$ cat config.mk
export PLATFORM = asap7
export DESIGN_NAME = sync_debounce_edge
export DESIGN_NICKNAME = d
export VERILOG_FILES = /design/src/rtl/sync_debounce_edge.sv
export SDC_FILE = /design/constraint.sdc
export NUM_CORES = 1
export LEC_CHECK = 0
export BUFFER_PORTS_ARGS = -buffer_cell BUFx4_ASAP7_75t_R
export CORE_MARGIN = 1.2
export CORE_UTILIZATION = 45
export CORNER = BC
export CTS_BUF_LIST = BUFx8_ASAP7_75t_R
export CTS_CLUSTER_DIAMETER = 8
export DETAILED_ROUTE_END_ITERATION = 8
export PLACE_DENSITY = 0.67
export SLEW_MARGIN = 40
export SYNTH_ARGS = -nofsm -noshare
export SYNTH_HDL_FRONTEND = slang
export SYNTH_SLANG_ARGS = --single-unit
$ cat constraint.sdc
# times in ps, capacitances in fF
create_clock -name clk -period 210 [get_ports clk]
set_input_delay 10.5 -clock clk [delete_from_list [all_inputs] [get_ports clk]]
set_output_delay 10.5 -clock clk [all_outputs]
set_load 0.5 [all_outputs]
$ cat src/rtl/sync_debounce_edge.sv
// Debounces an already-synchronized level and emits one-cycle rise/fall pulses
// on accepted transitions, plus a wrapping count of accepted rising edges.
module sync_debounce_edge #(
  parameter int DEBOUNCE_CYCLES = 4,
  parameter int CNT_W           = 8
) (
  input  logic             clk,
  input  logic             rst,
  input  logic             sync_sig_i,
  input  logic             clear_i,
  output logic             level_o,
  output logic             rise_pulse_o,
  output logic             fall_pulse_o,
  output logic [CNT_W-1:0] edge_count_o
);

  localparam int            CW   = $clog2(DEBOUNCE_CYCLES) + 1;
  localparam logic [CW-1:0] LAST = CW'(DEBOUNCE_CYCLES - 1);

  typedef enum logic [1:0] {S_LOW, S_RISE, S_HIGH, S_FALL} state_t;

  state_t           state_q, state_d;
  logic [CW-1:0]    cnt_q, cnt_d;
  logic             level_q, level_d;
  logic             rise_q, rise_d;
  logic             fall_q, fall_d;
  logic [CNT_W-1:0] count_q, count_d;

  always_ff @(posedge clk or posedge rst) begin
    if (rst) begin
      state_q <= S_LOW;
      cnt_q   <= '0;
      level_q <= 1'b0;
      rise_q  <= 1'b0;
      fall_q  <= 1'b0;
      count_q <= '0;
    end else begin
      state_q <= state_d;
      cnt_q   <= cnt_d;
      level_q <= level_d;
      rise_q  <= rise_d;
      fall_q  <= fall_d;
      count_q <= count_d;
    end
  end

  // cnt_q holds how many consecutive new-level samples have been seen so far.
  always_comb begin
    state_d = state_q;
    cnt_d   = cnt_q;
    level_d = level_q;
    rise_d  = 1'b0;
    fall_d  = 1'b0;
    unique case (state_q)
      S_LOW: begin
        if (sync_sig_i) begin
          state_d = S_RISE;
          cnt_d   = CW'(1);
        end
      end
      S_RISE: begin
        if (!sync_sig_i) begin
          state_d = S_LOW;
          cnt_d   = '0;
        end else if (cnt_q == LAST) begin
          state_d = S_HIGH;
          cnt_d   = '0;
          level_d = 1'b1;
          rise_d  = 1'b1;
        end else begin
          cnt_d = cnt_q + CW'(1);
        end
      end
      S_HIGH: begin
        if (!sync_sig_i) begin
          state_d = S_FALL;
          cnt_d   = CW'(1);
        end
      end
      S_FALL: begin
        if (sync_sig_i) begin
          state_d = S_HIGH;
          cnt_d   = '0;
        end else if (cnt_q == LAST) begin
          state_d = S_LOW;
          cnt_d   = '0;
          level_d = 1'b0;
          fall_d  = 1'b1;
        end else begin
          cnt_d = cnt_q + CW'(1);
        end
      end
      default: begin
        state_d = S_LOW;
        cnt_d   = '0;
      end
    endcase
  end

  // Clear takes effect before an increment accepted on the same edge.
  always_comb begin
    count_d = clear_i ? '0 : count_q;
    if (rise_d) begin
      count_d = count_d + CNT_W'(1);
    end
  end

  assign level_o      = level_q;
  assign rise_pulse_o = rise_q;
  assign fall_pulse_o = fall_q;
  assign edge_count_o = count_q;

endmodule

==> results of run 1 <==
-- registers in the layout (all words and copies together) (netlist names) --
name,cells
edge_count_o,8
cnt_q,3
state_q,2
fall_pulse_o,1
level_o,1
rise_pulse_o,1
-- routing by layer --
layer  vias up  global-route usage [%]  wire length, um
M7           -                       0                0
M6           0                       0                0
M5           0                   2.675               12
M4          16                   1.341               12
M3          41                   8.374               93
M2         426                   10.12               78
M1         326                       -                -
-- worst register-to-register path, stage delays in order (launching register included) --
cell and delay (ps):
DFFASRHQNx1 57, NAND2x1 16, OR5x1 42, OR5x1 39, XNOR2x1 10
-- power by group through the flow --
stage                     combinational, mW  sequential, mW  clock (mW)
after floorplan                      0.0974           0.133           0
after global placement                0.113           0.134           0
after detailed placement              0.113           0.135           0
after CTS                             0.116           0.133       0.126
after global routing                  0.121           0.136       0.131
final                                 0.114           0.133       0.125
-- final timing paths --
path / from / end / slack [ps] / depth (start not counted)
min in group asynchronous: rst / rise_pulse_o / 3 / 2
max in group asynchronous: rst / edge_count_o[3] / 190 / 2
max: state_q[1] / edge_count_o[6] / 32 / 4
min reg2reg: edge_count_o[7] / edge_count_o[7] / 49 / 2
min: sync_sig_i / fall_pulse_o / 2 / 3
max reg2reg: state_q[1] / edge_count_o[6] / 32 / 4
-- layout by cell type (no fill, tap or decap), drive strengths merged, types with 5 or more instances in the layout --
cell type,synthesis,layout
BUF,2,20
INV,18,18
DFFASRHQN,16,16
TIEHI,1,16
NOR2,9,9
AO21,6,6
AND2,5,5
OR3,5,5
XNOR2,5,5
-- synthesized netlist by cell type, types with 3 or more instances --
cell type	instances	area share (%)
OR2x2	3	2.1
AND2x2	5	3.5
NOR2x1	9	6.3
OR3x1	3	2.1
XNOR2x1	3	4.2
INVx1	18	6.3
AO21x1	6	4.2
DFFASRHQNx1	16	49
OR5x1	3	2.8
OA21x2	3	2.5
-- logic make-up after synthesis --
| logic type | after synthesis | share of synthesized area (%) |
|---|---|---|
| other | 1 | 0.3501 |
| XOR/XNOR | 6 | 8.051 |
| AO/OA/AOI/OAI | 11 | 8.518 |
| buffers and inverters | 20 | 8.051 |
| AND/OR/NAND/NOR | 34 | 26.49 |
| flip-flops | 16 | 48.54 |
-- final cells by class --
type | count | area share (%)
clock buffers | 4 | 4.305
inverters | 18 | 4.843
well taps | 36 | 6.457
flip-flops and latches | 16 | 37.31
repair buffers | 16 | 9.686
multi-input cells | 51 | 33.09
tie cells | 16 | 4.305
-- through the flow --
step | utilization, % | hold slack [ps]
2_1_floorplan | - | 5.828
3_3_place_gp | 61.17 | 26.43
3_5_place_dp | 61.17 | 26.58
4_1_cts | 64.53 | 2.066
5_1_grt | 64.53 | 2.939
6_report | 64.53 | 1.512
==> qor.yml, run 1 <==
cts_resized: 0
placed_cells: 151
setup_tns_ps: 0
viasPerCell: 5.153
netlist_instances: 88
crit_arrival_ps: 197
cts_tree: "built"
fp.dieArea_um2: 58.81
first_iter_violations: 19
layout_min_cycle_time_ps: 178.1
rsz0062_at_grt: "false"
fillers: 130
row_count: 18
cts_sinks: 16
layout-drive-gt1-share_pct: 31.40
p_leak_nw: 8.044
multi_input_area_um2: 5.380
crit_fanout: 5
groute.usage.overall_pct: 4.567
status: "completed"
globalplace.congestion: 0.4551
syn_to_final_growth_pct: 30.11
worst_path_max_delay_cell: "DFFASRHQNx1"
cts_setup_buffers: 0
first_pass_iters: 2
power_density_mw_per_mm2: 22890
postCtsHoldBufs: 2
yosysSeqAreaShare_pct: 48.54
netlist_area_um2: 12.50
cpPeakStageDelay_ps: 57
peakVddDrop_uv: 11750
swShare_pct: 30.97
max_slew_margin_pct: 69.70
hold_violations: 0
synth.ff_latch_count: 16
tightest_slew_ps: 96.95
postRouteAntennaNets: 0
cts.clk_slew.worst_paths_ps: 11
grt_pass1_vias: 763
clk_latency_ps: 34
final_cells: 157
power_switching_mw: 0.1152
grt_max_degree: 17
ys.flop_type: "DFFASRHQNx1"
crit_buf_inv: 0
vias: 809
setup_violations: 0
htreeDepth: 1
io_pins: 15
design_area_um2: 16.26
n_antenna_cell: 0
hold_class: "input pin to register"
min_period_over_period_pct: 84.82
cp-end-kind: "register"
p_int_mw: 0.2569
cp.required_ps: 229
clockBufferDepth: 2
avgRoutedWirePerCell_um: 1.255
power_frac_clock_pct: 33.5
worstSetupPathType: "register to register"
setup_ws_ps: 31.87
fmax_ghz: 5.614
crit_top_cell: "OR5x1"
placed_area_um2: 15.41
port_buffers: 14
routed_wl_um: 197
ys_async_sr_fraction_pct: 100.0
die_h_um: 7.669
maxCapViolations: 0
start_kind: "register"
grt_first_pass_wirelength_um: 336
fin_nets: 126
numCtsBuffers: 3
combPwrFrac_pct: 30.7
cpLargestDelayFamily: "simple AND/OR/NAND/NOR gates"
overflow: 0
slew_violations: 0
yosys_warnings: 1
syn_avg_cell_area_um2: 0.1420
post-place-ws_ps: 34.17
dp_hpwl_um: 155.7
initial_utilization_pct: 49.60
regArea_um2: 6.065
drc: 0
p_seq_share_pct: 35.7
synth_cell_types: 24
core_area_um2: 25.19
crit_path_cell_trace: "NAND2x1 -> OR5x1 -> OR5x1 -> XNOR2x1"
finClkSkew_ps: 2.062
cts-root-buf: "BUFx8"
dieWidth_um: 7.669
total_power_mw: 0.3721
No activity file was read; power rests on OpenSTA's default activity.
==> run 2, diff against run 1 <==
--- a/config.mk
+++ b/config.mk
@@ -12,7 +12,7 @@
 export CTS_BUF_LIST = BUFx8_ASAP7_75t_R
 export CTS_CLUSTER_DIAMETER = 8
 export DETAILED_ROUTE_END_ITERATION = 8
-export PLACE_DENSITY = 0.67
+export PLACE_DENSITY = 0.7
 export SLEW_MARGIN = 40
 export SYNTH_ARGS = -nofsm -noshare
 export SYNTH_HDL_FRONTEND = slang
==> constraint.sdc (replaced) <==
# times in ps, capacitances in fF
create_clock -name clk -period 150 [get_ports clk]
set_input_delay 7.5 -clock clk [delete_from_list [all_inputs] [get_ports clk]]
set_output_delay 7.5 -clock clk [all_outputs]
set_load 0.5 [all_outputs]
==> qor.yml, run 2 (same netlist as run 1, synthesis figures left out) <==
status: "finished with violations"
violations: "hold timing, setup timing"
first_pass_iters: 2
rr_endpoint: "edge_count_o[5]"
power_density_mw_per_mm2: 31820
cp-end-kind: "register"
layout_commonest_cell: "INVx1"
die_h_um: 7.669
cts_tree: "built"
fp.dieArea_um2: 58.81
timing.rr.start: "state_q[1]"
row_count: 18
overflow: 0
first_iter_violations: 20
grt_max_degree: 17
rsz0062_at_grt: "true"
postLayoutCoreUtil_pct: 70.25
vias: 916
design_area_um2: 17.70
postRouteAntennaNets: 0
cts-root-buf: "BUFx8"
min_period_over_period_pct: 104.9
setup_violations: 7
core_area_um2: 25.19
start_kind: "register"
htreeDepth: 1
crit_fanout: 4
viasPerCell: 5.357
fmax_ghz: 6.356
fin_nets: 141
mostFrequentLayoutCells: "INVx1 (17), DFFASRHQNx1 (16), TIEHIx1 (16), BUFx3 (15), BUFx4 (14)"
regArea_um2: 6.065
worstSetupPathType: "register to register"
max_slew_margin_pct: 69.24
drc: 0
layout-drive-gt1-share_pct: 40.00
wl_m2_um: 81
setup_ws_ps: -7.334
avgRoutedWirePerCell_um: 1.304
peakVddDrop_uv: 15560
post-place-ws_ps: -5.366
hold_violations: 1
globalplace.congestion: 0.4614
clk_latency_ps: 33
multi_input_area_um2: 5.672
io_pins: 15
routed-wl-m4_um: 12
syn_to_final_growth_pct: 41.66
grt_pass1_vias: 891
total_power_mw: 0.5633
groute.usage.overall_pct: 5.084
rrSetupSlack_ps: -7
placed_area_um2: 16.55
numCtsBuffers: 3
layout_min_cycle_time_ps: 157.3
grt_first_pass_wirelength_um: 385
finClkSkew_ps: 0.9780
setup_tns_ps: -25.44
port_buffers: 14
min_path_cells: 3
largest_register_ffs: 8
hold_class: "input pin to register"
maxCapViolations: 0
cts.clk_slew.worst_paths_ps: 10
final_cells: 171
r2r_cells: 4
wl_m3_um: 114
initial_utilization_pct: 49.60
hold_slack_ps: -0.03929
routed_wl_um: 223
holdPathEnd: "edge_count_o[7]"
dieWidth_um: 7.669
cts_sinks: 16
slew_violations: 0
crit_arrival_ps: 176
dp_hpwl_um: 172.7
placed_cells: 162
fillers: 134
tightest_slew_ps: 98.44
worstHoldStart: "clear_i"
p_leak_nw: 9.941
clockBufferDepth: 2
n_antenna_cell: 0
cp.required_ps: 169
-- run 2: changes by cell type in the layout (fill, tap and decap cells not counted), sizes merged --
| cell | delta |
|---|---|
| BUF | +14 |
-- run 2: worst max-delay path: stages (launching register included) --
cell and delay, ps:
DFFASRHQNx1 44, NAND2x1 13, OR5x1 42, OR4x2 35, XNOR2x1 10
-- run 2: repair_timing --
action	4_1_cts	5_1_grt
setup buffers	3	1
hold buffers	2	0
endpoints found under the hold margin	6	0
setup endpoints to repair	8	10
resized for setup	2	1
pin swaps	3	6
-- run 2: worst max path at each step --
stage | startpoint | end | slack [ps]
2_1_floorplan | state_q[1] | edge_count_o[6] | -14
3_3_place_gp | cnt_q[0] | edge_count_o[6] | -4
3_5_place_dp | cnt_q[1] | edge_count_o[5] | -5
4_1_cts | cnt_q[1] | edge_count_o[5] | -6
5_1_grt | cnt_q[1] | edge_count_o[6] | -13
6_report | state_q[1] | edge_count_o[5] | -7
-- run 2: report_power, final --
part	internal (mW)	switching (mW)	total [mW]	leakage, nW
Combinational	0.144	0.109	0.253	7.82
Clock	0.0906	0.0503	0.141	0.457
Sequential	0.151	0.0187	0.170	1.67
Total	0.386	0.178	0.563	9.94
-- run 2: per-layer routing --
metal  vias up  GRT usage [%]  share of wire [%]
M3          40          10.84                 51
M5           0          3.037                6.3
M1         355              -                  -
M2         509          9.930                 36
M4          12         0.9174                5.4
M7           -              0                  0
M6           0              0                  0
-- run 2: cell type report --
class / count / area share (%)
Multi-Input combinational cell: 51 / 32.04
Clock buffer: 3 / 2.965
Tie cell: 16 / 3.954
Inverter: 18 / 4.530
Sequential cell: 16 / 34.27
Tap cell: 36 / 5.931
Timing Repair Buffer: 31 / 16.31
==> run 3, diff against run 2 <==
--- a/config.mk
+++ b/config.mk
@@ -12,7 +12,7 @@
 export CTS_BUF_LIST = BUFx8_ASAP7_75t_R
 export CTS_CLUSTER_DIAMETER = 8
 export DETAILED_ROUTE_END_ITERATION = 8
-export PLACE_DENSITY = 0.7
+export PLACE_DENSITY = 0.77
 export SLEW_MARGIN = 40
 export SYNTH_ARGS = -nofsm -noshare
 export SYNTH_HDL_FRONTEND = slang
==> qor.yml, run 3 (same netlist as run 1, synthesis figures left out) <==
start_kind: "register"
initial_utilization_pct: 49.60
numCtsBuffers: 3
grt_first_pass_wirelength_um: 376
postRouteAntennaNets: 0
power_density_mw_per_mm2: 33730
htreeDepth: 1
dieWidth_um: 7.669
fillers: 128
timing.rr.start: "cnt_q[0]"
regArea_um2: 6.065
die_h_um: 7.669
vias: 897
grt_pass1_vias: 903
cts-root-buf: "BUFx8"
combPwrFrac_pct: 43.8
avgRoutedWirePerCell_um: 1.269
min_period_over_period_pct: 104.8
status: "finished with violations"
setup_tns_ps: -23.83
clk_latency_ps: 33
viasPerCell: 5.126
rrSetupSlack_ps: -7
violations: "setup timing"
fmax_ghz: 6.360
overflow: 0
cp.required_ps: 170
fin_nets: 144
cts.clk_slew.worst_paths_ps: 10
syn_to_final_growth_pct: 45.39
drc: 0
crit_fanout: 4
rsz0062_at_grt: "true"
rr_endpoint: "edge_count_o[6]"
post-place-ws_ps: -4.841
first_pass_iters: 4
maxCapViolations: 0
p_seq_share_pct: 27.6
groute.usage.overall_pct: 4.962
r2r_cells: 4
largest_register_ffs: 8
grt_max_degree: 17
crit_arrival_ps: 177
globalplace.congestion: 0.5158
layout_commonest_cell: "INVx1"
p_int_mw: 0.4228
hold_class: "input pin to asynchronous set/reset pin"
layout-drive-gt1-share_pct: 41.73
p_leak_nw: 10.31
row_count: 18
clockBufferDepth: 2
worstSetupPathType: "register to register"
power_switching_mw: 0.1899
peakVddDrop_uv: 14930
swShare_pct: 31.00
dp_hpwl_um: 172.5
core_area_um2: 25.19
fp.dieArea_um2: 58.81
power_frac_clock_pct: 28.6
cts_sinks: 16
finClkSkew_ps: 1.147
port_buffers: 14
multi_input_area_um2: 5.730
hold_violations: 0
cts_tree: "built"
slew_violations: 0
n_antenna_cell: 0
routed_wl_um: 222
first_iter_violations: 5
setup_violations: 6
layout_min_cycle_time_ps: 157.2
io_pins: 15
setup_ws_ps: -7.228
mostFrequentLayoutCells: "INVx1 (18), BUFx3 (17), DFFASRHQNx1 (16), TIEHIx1 (16), BUFx4 (14)"
tightest_slew_ps: 97.14
cp-end-kind: "register"
max_slew_margin_pct: 69.64
==> run 3: cell types whose count changed in the layout (fill, tap and decap cells not counted) <==
| cell | before | now |
|---|---|---|
| BUFx3 | 15 | 17 |
| INVx2 | 1 | 0 |
| NOR2x2 | 0 | 1 |
| BUFx2 | 2 | 3 |
| BUFx8 | 3 | 4 |
| INVx1 | 17 | 18 |
| NOR2x1 | 9 | 8 |
==> run 3: power groups by stage <==
stage | logic (mW) | registers (mW) | clock network, mW
5_1_grt | 0.279 | 0.172 | 0.181
2_1_floorplan | 0.139 | 0.186 | 0
3_5_place_dp | 0.217 | 0.172 | 0
6_report | 0.268 | 0.169 | 0.175
3_3_place_gp | 0.213 | 0.172 | 0
4_1_cts | 0.251 | 0.170 | 0.176
==> run 3: area by class of cell <==
cell class | instances | area share, %
timing repair buffer | 34 | 17.26
multi-input combinational | 51 | 31.54
inverter | 18 | 4.334
clock buffer | 4 | 3.852
sequential | 16 | 33.39
tie | 16 | 3.852
tap | 36 | 5.778
==> run 3: critical path, stage by stage (launching register included) <==
cell and delay (ps):
DFFASRHQNx1 42, OR2x2 23, OR5x1 35, OR5x1 33, XNOR2x1 10
==> run 3: routing by layer <==
layer	track usage (%)	up-vias	wire, um
M7	0	-	0
M6	0	0	0
M5	2.025	0	9
M4	1.553	11	13
M3	10.57	47	116
M2	9.949	479	82
M1	-	360	-
==> run 3: how the worst max path moves through the flow <==
stage	startpoint	end	depth (start not counted)
3_3_place_gp	cnt_q[0]	edge_count_o[6]	4
6_report	cnt_q[0]	edge_count_o[6]	4
5_1_grt	cnt_q[0]	edge_count_o[6]	4
2_1_floorplan	state_q[1]	edge_count_o[6]	4
3_5_place_dp	cnt_q[0]	edge_count_o[6]	4
4_1_cts	cnt_q[0]	edge_count_o[6]	4
==> run 3: what timing repair did <==
item | 4_1_cts | 5_1_grt
hold buffers | 3 | 0
setup buffers | 3 | 1
cloned | 0 | 0
endpoints found under the setup margin | 9 | 11
hold endpoints to repair | 3 | 0
gates resized for setup | 2 | 1
pin swaps | 3 | 5
==> run 3: through the flow <==
step / instance area [um^2] / cells / utilization [%] / total power, mW / hold WS [ps]
floorplan: 13.33 / 103 / - / 0.3251 / 2.828
global placement: 16.72 / 164 / 66.38 / 0.3846 / 23.02
detailed placement: 16.72 / 164 / 66.38 / 0.3884 / 23.28
CTS: 18.02 / 174 / 71.53 / 0.5970 / 2.048
global route: 18.17 / 175 / 72.11 / 0.6319 / 5.332
finish: 18.17 / 175 / 72.11 / 0.6127 / 1.131
